**src/rtl/button_debounce.sv**
```systemverilog
// Push-button conditioner: two-flop synchroniser followed by a four-state debounce FSM.
// A new level is accepted only after it has been seen for DEBOUNCE_CYCLES+1 consecutive samples.
module button_debounce #(
   parameter int DEBOUNCE_CYCLES = 50000,
   parameter int CNT_W           = $clog2(DEBOUNCE_CYCLES)
) (
   input  logic clk,
   input  logic reset,
   input  logic btn_raw,
   output logic btn_db,
   output logic btn_chg
);

   typedef enum logic [1:0] {
      ST_LOW    = 2'd0,
      WAIT_HIGH = 2'd1,
      ST_HIGH   = 2'd2,
      WAIT_LOW  = 2'd3
   } state_t;

   localparam logic [CNT_W-1:0] CNT_LAST = CNT_W'(DEBOUNCE_CYCLES - 1);

   logic             s1;
   logic             s2;
   state_t           state;
   logic [CNT_W-1:0] cnt;

   always_ff @(posedge clk or negedge reset) begin
      if (!reset) begin
         s1 <= 1'b0;
         s2 <= 1'b0;
      end else begin
         s1 <= btn_raw;
         s2 <= s1;
      end
   end

   always_ff @(posedge clk or negedge reset) begin
      if (!reset) begin
         state   <= ST_LOW;
         cnt     <= '0;
         btn_db  <= 1'b0;
         btn_chg <= 1'b0;
      end else begin
         btn_chg <= 1'b0;
         case (state)
            ST_LOW: begin
               if (s2) begin
                  state <= WAIT_HIGH;
                  cnt   <= '0;
               end
            end
            WAIT_HIGH: begin
               // Any return to the accepted level restarts the window from zero.
               if (!s2) begin
                  state <= ST_LOW;
                  cnt   <= '0;
               end else if (cnt == CNT_LAST) begin
                  state   <= ST_HIGH;
                  btn_db  <= 1'b1;
                  btn_chg <= 1'b1;
               end else begin
                  cnt <= cnt + 1'b1;
               end
            end
            ST_HIGH: begin
               if (!s2) begin
                  state <= WAIT_LOW;
                  cnt   <= '0;
               end
            end
            WAIT_LOW: begin
               if (s2) begin
                  state <= ST_HIGH;
                  cnt   <= '0;
               end else if (cnt == CNT_LAST) begin
                  state   <= ST_LOW;
                  btn_db  <= 1'b0;
                  btn_chg <= 1'b1;
               end else begin
                  cnt <= cnt + 1'b1;
               end
            end
            default: begin
               state <= ST_LOW;
               cnt   <= '0;
            end
         endcase
      end
   end

endmodule
```
**config.mk**
```make
export PLATFORM = ihp-sg13g2
export DESIGN_NAME = button_debounce
export DESIGN_NICKNAME = d
export VERILOG_FILES = /design/src/rtl/button_debounce.sv
export SDC_FILE = /design/constraint.sdc
export NUM_CORES = 1
export LEC_CHECK = 0
export ABC_AREA = 1
export ABC_CLOCK_PERIOD_IN_PS = 1500
export BUFFER_PORTS_ARGS = -buffer_cell sg13g2_buf_2
export CAP_MARGIN = 20
export CORE_AREA = 25 25 88 91
export CTS_CLUSTER_SIZE = 7
export DETAILED_ROUTE_END_ITERATION = 10
export DIE_AREA = 0 0 113 116
export GPL_TIMING_DRIVEN = 0
export PLACE_DENSITY_LB_ADDON = 0.25
export SETUP_SLACK_MARGIN = 0.1
export SYNTH_ARGS = -nofsm -noshare
export SYNTH_HDL_FRONTEND = slang
export SYNTH_SLANG_ARGS = --single-unit
```
**constraint.sdc**
```tcl
create_clock -name clk -period 1.5 [get_ports clk]
set_input_delay 0.3 -clock clk [delete_from_list [all_inputs] [get_ports clk]]
set_output_delay 0.3 -clock clk [all_outputs]
set_load 0.01 [all_outputs]
```
==> impl_metrics.json, run 1 <==
{
  "htree_levels": 2,
  "critPathLaunchType": "register",
  "worst_r2r_path_depth": 14,
  "path_clk_slew_ns": 0.07,
  "seqCellArea_sq_um": 1085,
  "post-route-period-util_pct": 89.80,
  "post-place-ws_ns": -0.09121,
  "grt_usage_pct": 3.890,
  "min_to": "s1",
  "grt.overflow.total": 0,
  "initial_core_util_pct": 49.32,
  "fillCellCount": 210,
  "tightest_slew_ns": 0.2328,
  "diodes": 0,
  "place_congestion": 0.4690,
  "power_mw": 1.101,
  "end_kind": "register",
  "syn_area_per_cell_sq_um": 15.21,
  "yosysWarnings": 1,
  "die_y_um": 116,
  "crit_path_frequent_cell": "buf_1",
  "die_w_um": 113,
  "rsz0062_at_grt": "true",
  "syn_inst": 130,
  "drt-total-wl_um": 3653,
  "drt_first_pass_iters": 4,
  "area_growth_pct": 18.53,
  "place_inst": 140,
  "synthDistinctLibCells": 19,
  "ir_worst_vdd_mv": 4.224,
  "cp_slowest_cell": "dfrbpq_2",
  "cp_top_family": "simple AND/OR/NAND/NOR gates",
  "hold_violations": 0,
  "fanout_violations": 0,
  "timing.final.ws_setup_ns": 0.1531,
  "vias": 1004,
  "route.detailed.drc": 0,
  "syn-num-nets": 133,
  "multi_input_area_sq_um": 762.0,
  "status": "finished, final reports clean",
  "required_ns": 1.57,
  "cts_made_buffers": 5,
  "r2r_slack_ns": 0.15,
  "hold_path.class": "input pin to register",
  "slew_headroom_pct": 90.72,
  "crit_path_max_incr_delay_ns": 0.21,
  "hp-start": "btn_raw",
  "r2r-start": "cnt[1]",
  "seq_area_frac_synth_pct": 54.50,
  "antenna_found_initial": 0,
  "dieArea_sq_um": 13110,
  "crit_chain": "nand2_2 -> nor3_2 -> nand3_1 -> buf_1 -> buf_1 -> buf_1 -> buf_1 -> buf_1 -> buf_2 -> nor2_2 -> inv_2 -> nand2_2 -> nand3_1 -> o21ai_1",
  "grt_pass1_vias": 966,
  "placementRows": 17,
  "setup_viol": 0,
  "r2r-end": "cnt[7]",
  "drt_iter0_markers": 75,
  "p_leak_nw": 115.8,
  "cts_tree": "done",
  "io_pins": 5,
  "worstHoldPathCells": 1,
  "wl_per_cell_um": 21.24,
  "dp_hpwl_um": 2417,
  "cts_root_buffer": "buf_2",
  "p_per_area_nw_per_um2": 469.6,
  "core_sq_um": 4010,
  "synth_seq_cells": 22,
  "worst-endpoint-arrival_ns": 1.41,
  "clock.fmax_mhz": 742.4,
  "min_period_ns": 1.347,
  "worstSetupPathType": "register to register",
  "worstPathMaxFanout": 4,
  "max-cap-violations": 0,
  "clk_latency_ns": 0.20,
  "cts_sinks": 22,
  "fin_cells": 172,
  "worst-path-buf-inv": 7,
  "taps": 0,
  "final_max_slew_viol_count": 0,
  "cts_buffer_depth": 2,
  "ant_nets": 0,
  "synth_area_sq_um": 1978,
  "nNetsFinal": 175,
  "grt_max_degree": 9,
  "via_per_inst": 5.837,
  "drive_above_1_share_pct": 22.09,
  "io_buffer_count": 4,
  "clock_skew_ns": 0.006305,
  "finalHoldWorstSlack_ns": 0.1821,
  "grt_pass1_wl_um": 5616
}
## state kept, by name, summed over array words and instances (netlist names)
signal / cells
cnt: 16
s2: 1
state: 2
btn_chg: 1
btn_db: 1
s1: 1
## cell type report
type | instances | area share, %
inverter | 26 | 6.502
timing repair buffer | 35 | 11.38
buffer | 2 | 0.9288
multi-input combinational | 80 | 32.51
clock inverter | 2 | 0.4644
clock buffer | 5 | 1.935
sequential | 22 | 46.28
## synthesized netlist by cell type
cell | number | area [sq um]
inv_1 | 26 | 141.5
dfrbpq_1 | 22 | 1078
nand2_1 | 19 | 137.9
o21ai_1 | 18 | 163.3
nand3_1 | 12 | 108.9
nor2_1 | 10 | 72.58
nand2_2 | 4 | 43.55
a21oi_1 | 3 | 27.22
nor3_2 | 3 | 48.99
nand3b_1 | 2 | 25.40
nor4_1 | 2 | 21.77
xnor2_1 | 2 | 29.03
a22oi_1 | 1 | 10.85
buf_1 | 1 | 7.258
buf_4 | 1 | 14.52
mux2_1 | 1 | 18.14
nand2b_1 | 1 | 9.072
nor3_1 | 1 | 9.072
or2_2 | 1 | 10.89
## cell families after synthesis
family / Yosys count / synth area share (%)
AO/OA/AOI/OAI: 22 / 10.18
multiplexers: 1 / 0.9174
AND/OR/NAND/NOR: 55 / 24.68
flip-flops: 22 / 54.50
XOR/XNOR: 2 / 1.468
buffers and inverters: 28 / 8.257
## metrics by stage
stage | instance area [sq um] | util, % | TNS [ns]
finish | 2344 | 58.46 | 0
global placement | 2014 | 50.23 | -0.04354
floorplan | 1978 | - | 0
global route | 2344 | 58.46 | 0
detailed placement | 2058 | 51.31 | -0.1177
CTS | 2234 | 55.70 | 0
## how the worst max path moves through the flow
stage                     startpoint  endpoint  slack (ns)  cells after the start
after floorplan               cnt[0]   cnt[15]        0.16                      9
after global routing          cnt[1]    cnt[7]        0.05                     14
after detailed placement      cnt[0]   cnt[15]       -0.09                     11
final                         cnt[1]    cnt[7]        0.15                     14
after CTS                     cnt[1]   cnt[13]        0.11                     11
after global placement        cnt[0]   cnt[15]       -0.04                      9
## worst reg2reg max path: stages (launching register included)
cell      delay [ns]
dfrbpq_2        0.21
nand2_2         0.08
nor3_2          0.11
nand3_1         0.16
buf_1           0.10
buf_1           0.06
buf_1           0.06
buf_1           0.06
buf_1           0.06
buf_2           0.08
nor2_2          0.05
inv_2           0.04
nand2_2         0.03
nand3_1         0.07
o21ai_1         0.04
## timing repair
| action | 4_1_cts | 5_1_grt |
|---|---|---|
| pin swaps | 6 | 8 |
| hold buffers | 0 | 0 |
| setup buffers | 16 | 9 |
| endpoints found under the setup margin | 4 | 13 |
| resized for setup | 2 | 18 |
## metal layers
metal / GRT usage [%] / share of wire [%] / wire [um]
Metal5: 0 / 0 / 0
Metal2: 10.13 / 55 / 1998
Metal3: 5.711 / 40 / 1444
Metal4: 0.1758 / 5.7 / 210
## report_power, final
part / internal (mW) / switching [mW]
Combinational: 0.0332 / 0.0454
Clock: 0.0707 / 0.125
Sequential: 0.817 / 0.00956
## layout by cell type (no fill, tap or decap), drive strengths merged, types with 2 or more instances in the layout
cell / count
a21oi: 3
buf: 42
dfrbpq: 22
inv: 28
nand2: 23
nand3: 12
nand3b: 2
nor2: 10
nor3: 4
nor4: 2
o21ai: 18
xnor2: 2
Power figures use the tool's default switching activity.
==> run 2: changes to the inputs <==
--- a/config.mk
+++ b/config.mk
@@ -14,8 +14,9 @@
 export DETAILED_ROUTE_END_ITERATION = 10
 export DIE_AREA = 0 0 113 116
 export GPL_TIMING_DRIVEN = 0
-export PLACE_DENSITY_LB_ADDON = 0.25
-export SETUP_SLACK_MARGIN = 0.1
+export PLACE_DENSITY = 0.79
+export SETUP_SLACK_MARGIN = 0.02
+export SKIP_CTS_REPAIR_TIMING = 1
 export SYNTH_ARGS = -nofsm -noshare
 export SYNTH_HDL_FRONTEND = slang
 export SYNTH_SLANG_ARGS = --single-unit
==> impl_metrics.json, run 2 (synthesis gave the netlist of run 1 again) <==
{
  "status": "complete, but fails checks",
  "violations": "negative setup slack",
  "largest_reg_flops": 16,
  "fillCellCount": 229,
  "grt_pass1_vias": 937,
  "largest_registers": "cnt: 16 flops, state: 2 flops",
  "drt-total-wl_um": 3240,
  "worst-endpoint-arrival_ns": 1.58,
  "finalHoldWorstSlack_ns": 0.1834,
  "hold_violations": 0,
  "worst-path-buf-inv": 2,
  "grt_max_degree": 9,
  "route.detailed.drc": 0,
  "via_per_inst": 5.918,
  "cp_slowest_cell": "dfrbpq_2",
  "dieArea_sq_um": 13110,
  "slew_headroom_pct": 90.63,
  "fanout_violations": 0,
  "mostFrequentLayoutCells": "inv_1 (27), dfrbpq_1 (19), nand2_1 (18), o21ai_1 (18), buf_1 (17)",
  "nNetsFinal": 161,
  "grt_usage_pct": 3.577,
  "path_clk_slew_ns": 0.07,
  "crit_path_max_incr_delay_ns": 0.21,
  "clock.fmax_mhz": 659.2,
  "rsz0062_at_grt": "true",
  "fin_area_sq_um": 2214,
  "wl_metal4_um": 117,
  "seqCellArea_sq_um": 1083,
  "cts_made_buffers": 5,
  "max-cap-violations": 0,
  "cp_top_family": "simple AND/OR/NAND/NOR gates",
  "crit_chain": "nand2_2 -> nor3_2 -> nand3_1 -> nor3_2 -> nand3_1 -> nor3_2 -> buf_2 -> inv_4 -> nand2_2 -> nand3_1 -> o21ai_1",
  "die_y_um": 116,
  "min_period_ns": 1.517,
  "dpl-instance-area_sq_um": 2058,
  "htree_levels": 2,
  "drt_iter0_markers": 52,
  "grt_pass1_wl_um": 5133,
  "cts_buffer_depth": 2,
  "finalSetupTns_ns": -0.02545,
  "cp_num_cells": 11,
  "dp_hpwl_um": 2262,
  "core_sq_um": 4010,
  "worstHoldPathCells": 1,
  "fin_util_pct": 55.20,
  "ant_nets": 0,
  "wl_per_cell_um": 20.51,
  "vias": 935,
  "wl_metal2_um": 1784,
  "top_register": "cnt",
  "cts_root_buffer": "buf_2",
  "taps": 0,
  "multi_input_area_sq_um": 743.9,
  "io_buffer_count": 4,
  "critPathLaunchType": "register",
  "end_kind": "register",
  "initial_core_util_pct": 49.32,
  "timing.final.ws_setup_ns": -0.01694,
  "tightest_slew_ns": 0.2349,
  "worstPathMaxFanout": 4,
  "routed.top_layer": "Metal4",
  "clk_latency_ns": 0.20,
  "grt.overflow.total": 0,
  "die_w_um": 113,
  "place_inst": 140,
  "final_max_slew_viol_count": 0,
  "cts_tree": "done",
  "placementRows": 17,
  "post-route-period-util_pct": 101.1,
  "hold_path.class": "input pin to register",
  "io_pins": 5,
  "clock_skew_ns": 0.006146,
  "fin_cells": 158,
  "place_congestion": 0.4604,
  "p_leak_nw": 120.5,
  "drive_above_1_share_pct": 15.82,
  "metal3_length_um": 1338,
  "area_growth_pct": 11.93,
  "mostFrequentLayoutCell": "inv_1",
  "worstSetupPathType": "register to register",
  "drt_first_pass_iters": 4,
  "cts_sinks": 22,
  "diodes": 0,
  "ir_worst_vdd_mv": 5.379,
  "worst_r2r_path_depth": 11,
  "p_per_area_nw_per_um2": 491.1,
  "required_ns": 1.56,
  "setup_viol": 2,
  "antenna_found_initial": 0
}
run 2: power breakdown:
| group | switching, mW | internal [mW] | total [mW] |
|---|---|---|---|
| clock network | 0.121 | 0.0706 | 0.192 |
| logic | 0.0385 | 0.0280 | 0.0666 |
| registers | 0.0109 | 0.818 | 0.829 |
run 2: cell type report:
type,count,area share (%)
Multi-Input combinational cell,80,33.61
Clock buffer,5,2.049
Sequential cell,22,48.93
Clock inverter,2,0.4918
Timing Repair Buffer,21,7.295
Inverter,26,6.639
Buffer,2,0.9836
run 2: worst paths after layout:
kind,endpoint,slack (ns),from
setup / recovery,cnt[13],-0.02,cnt[1]
hold / removal,s1,0.18,btn_raw
min in group asynchronous,cnt[9],0.42,reset
hold reg to reg,s2,0.21,s1
max in group asynchronous,btn_chg,0.78,reset
setup reg to reg,cnt[13],-0.02,cnt[1]
run 2: routing by layer:
metal	vias to the layer above	track usage, %
Metal1	488	-
Metal2	426	8.966
Metal3	21	5.543
Metal4	0	0.1406
Metal5	-	0
run 2: per-stage QoR:
stage               total power, mW  setup WS (ns)
global route                  1.125       -0.09936
global placement             0.8925       -0.03685
CTS                           1.084        -0.1280
detailed placement           0.9001       -0.07611
floorplan                    0.8773         0.1553
finish                        1.087       -0.01694
==> run 3: changes to the inputs <==
--- a/config.mk
+++ b/config.mk
@@ -14,9 +14,10 @@
 export DETAILED_ROUTE_END_ITERATION = 10
 export DIE_AREA = 0 0 113 116
 export GPL_TIMING_DRIVEN = 0
-export PLACE_DENSITY = 0.79
+export PLACE_DENSITY_LB_ADDON = 0.08
 export SETUP_SLACK_MARGIN = 0.02
 export SKIP_CTS_REPAIR_TIMING = 1
 export SYNTH_ARGS = -nofsm -noshare
 export SYNTH_HDL_FRONTEND = slang
 export SYNTH_SLANG_ARGS = --single-unit
+export TNS_END_PERCENT = 100
==> impl_metrics.json, run 3 (synthesis gave the netlist of run 1 again) <==
{
  "placementRows": 17,
  "drt_iter0_markers": 33,
  "hold_path.class": "input pin to register",
  "io_pins": 5,
  "worstPathMaxFanout": 4,
  "dieArea_sq_um": 13110,
  "mostFrequentLayoutCells": "inv_1 (28), dfrbpq_1 (20), buf_1 (19), nand2_1 (18), o21ai_1 (18)",
  "metal3_usage_pct": 5.599,
  "mostFrequentLayoutCell": "inv_1",
  "grt_pass1_wl_um": 5004,
  "cts_tree": "done",
  "status": "complete, but fails checks",
  "ant_nets": 0,
  "diodes": 0,
  "timing.final.ws_setup_ns": -0.01000,
  "post-route-period-util_pct": 100.7,
  "taps": 0,
  "p_sw_mw": 0.1735,
  "top_usage_layer": "Metal2",
  "power_frac_comb_pct": 6.4,
  "nNetsFinal": 162,
  "swShare_pct": 15.89,
  "drt-total-wl_um": 3206,
  "p_int_mw": 0.9178,
  "die_y_um": 116,
  "fillCellCount": 229,
  "worstSetupPathType": "register to register",
  "clock_skew_ns": 0.003095,
  "via_per_inst": 5.893,
  "grt_use_metal4_pct": 0,
  "io_buffer_count": 4,
  "rsz0062_at_grt": "true",
  "setup_viol": 1,
  "hold_violations": 0,
  "grt_max_degree": 9,
  "worst-endpoint-arrival_ns": 1.60,
  "largest_registers": "cnt: 16 flops, state: 2 flops",
  "min_period_ns": 1.510,
  "initial_core_util_pct": 49.32,
  "cts_root_buffer": "buf_2",
  "fin_area_sq_um": 2208,
  "clk_latency_ns": 0.20,
  "drt_first_pass_iters": 4,
  "cts_buffer_depth": 2,
  "htree_levels": 2,
  "antenna_found_initial": 0,
  "path_clk_slew_ns": 0.06,
  "required_ns": 1.59,
  "violations": "negative setup slack",
  "critPathLaunchType": "register",
  "tightest_slew_ns": 0.2250,
  "grt.metal2_usage_pct": 8.790,
  "area_growth_pct": 11.65,
  "p_per_area_nw_per_um2": 494.3,
  "route.detailed.drc": 0,
  "grt_pass1_vias": 910,
  "finalHoldWorstSlack_ns": 0.1804,
  "end_kind": "register",
  "place_congestion": 0.4575,
  "slew_headroom_pct": 91.03,
  "cts_sinks": 22,
  "core_sq_um": 4010,
  "grt_usage_pct": 3.523,
  "pwr-share-seq_pct": 75.9,
  "die_w_um": 113,
  "pwr-share-clk_pct": 17.8,
  "ir_worst_vdd_mv": 3.203,
  "top_register": "cnt",
  "clock.fmax_mhz": 662.3,
  "drive_above_1_share_pct": 13.21,
  "multi_input_area_sq_um": 740.3,
  "vias": 937,
  "seqCellArea_sq_um": 1081,
  "dp_hpwl_um": 2264,
  "fanout_violations": 0,
  "max-cap-violations": 0,
  "largest_reg_flops": 16,
  "wl_per_cell_um": 20.16,
  "grt.overflow.total": 0,
  "p_leak_nw": 121.4,
  "r2r_slack_ns": -0.01,
  "cts_made_buffers": 5,
  "dpl-instance-area_sq_um": 2058,
  "final_max_slew_viol_count": 0
}
==> run 3: final cells by class <==
type	instances	share of cell area, %
clock inverters	2	0.4930
clock buffers	5	2.054
plain buffers	2	0.9860
inverters	26	6.409
multi-input cells	80	33.53
flip-flops and latches	22	48.97
repair buffers	22	7.560
==> run 3: power groups by stage <==
stage	registers (mW)	logic (mW)	clock network, mW
detailed placement	0.841	0.0603	0
CTS	0.826	0.0603	0.201
global placement	0.840	0.0546	0
floorplan	0.839	0.0385	0
global route	0.826	0.0771	0.223
finish	0.828	0.0697	0.194
==> run 3: path summary, 6_finish.rpt <==
kind / depth (start not counted) / startpoint / to
min reg2reg: 0 / s1 / s2
min: 1 / btn_raw / s1
max reg2reg: 9 / cnt[1] / cnt[15]
max in group asynchronous: 3 / reset / cnt[4]
min in group asynchronous: 2 / reset / cnt[9]
max: 9 / cnt[1] / cnt[15]
==> run 3: per-stage QoR <==
step	setup slack (ns)	utilization, %	std cells	total power [mW]	TNS [ns]
floorplan	0.1553	-	130	0.8773	0
global placement	-0.06448	50.23	134	0.8941	-0.06978
detailed placement	-0.09209	51.31	140	0.9014	-0.1114
CTS	-0.1136	52.71	147	1.087	-0.1583
global route	-0.08112	55.07	159	1.126	-0.08112
finish	-0.01000	55.07	159	1.091	-0.01000
==> run 3: worst max-delay path, cell delays in order (launching register included) <==
cell and delay (ns):
dfrbpq_2 0.21, nand2_2 0.08, nor3_2 0.14, nand3_1 0.18, nor3_2 0.13, nand3_1 0.17
nor3_2 0.15, nand3_1 0.15, nand3b_1 0.14, nand2_2 0.05
==> run 3: metal layers <==
metal | part of all wire (%) | routed length [um] | up-vias
Metal1 | - | - | 489
Metal2 | 55 | 1750 | 429
Metal3 | 43 | 1363 | 19
Metal4 | 2.9 | 92 | 0
Metal5 | 0 | 0 | -
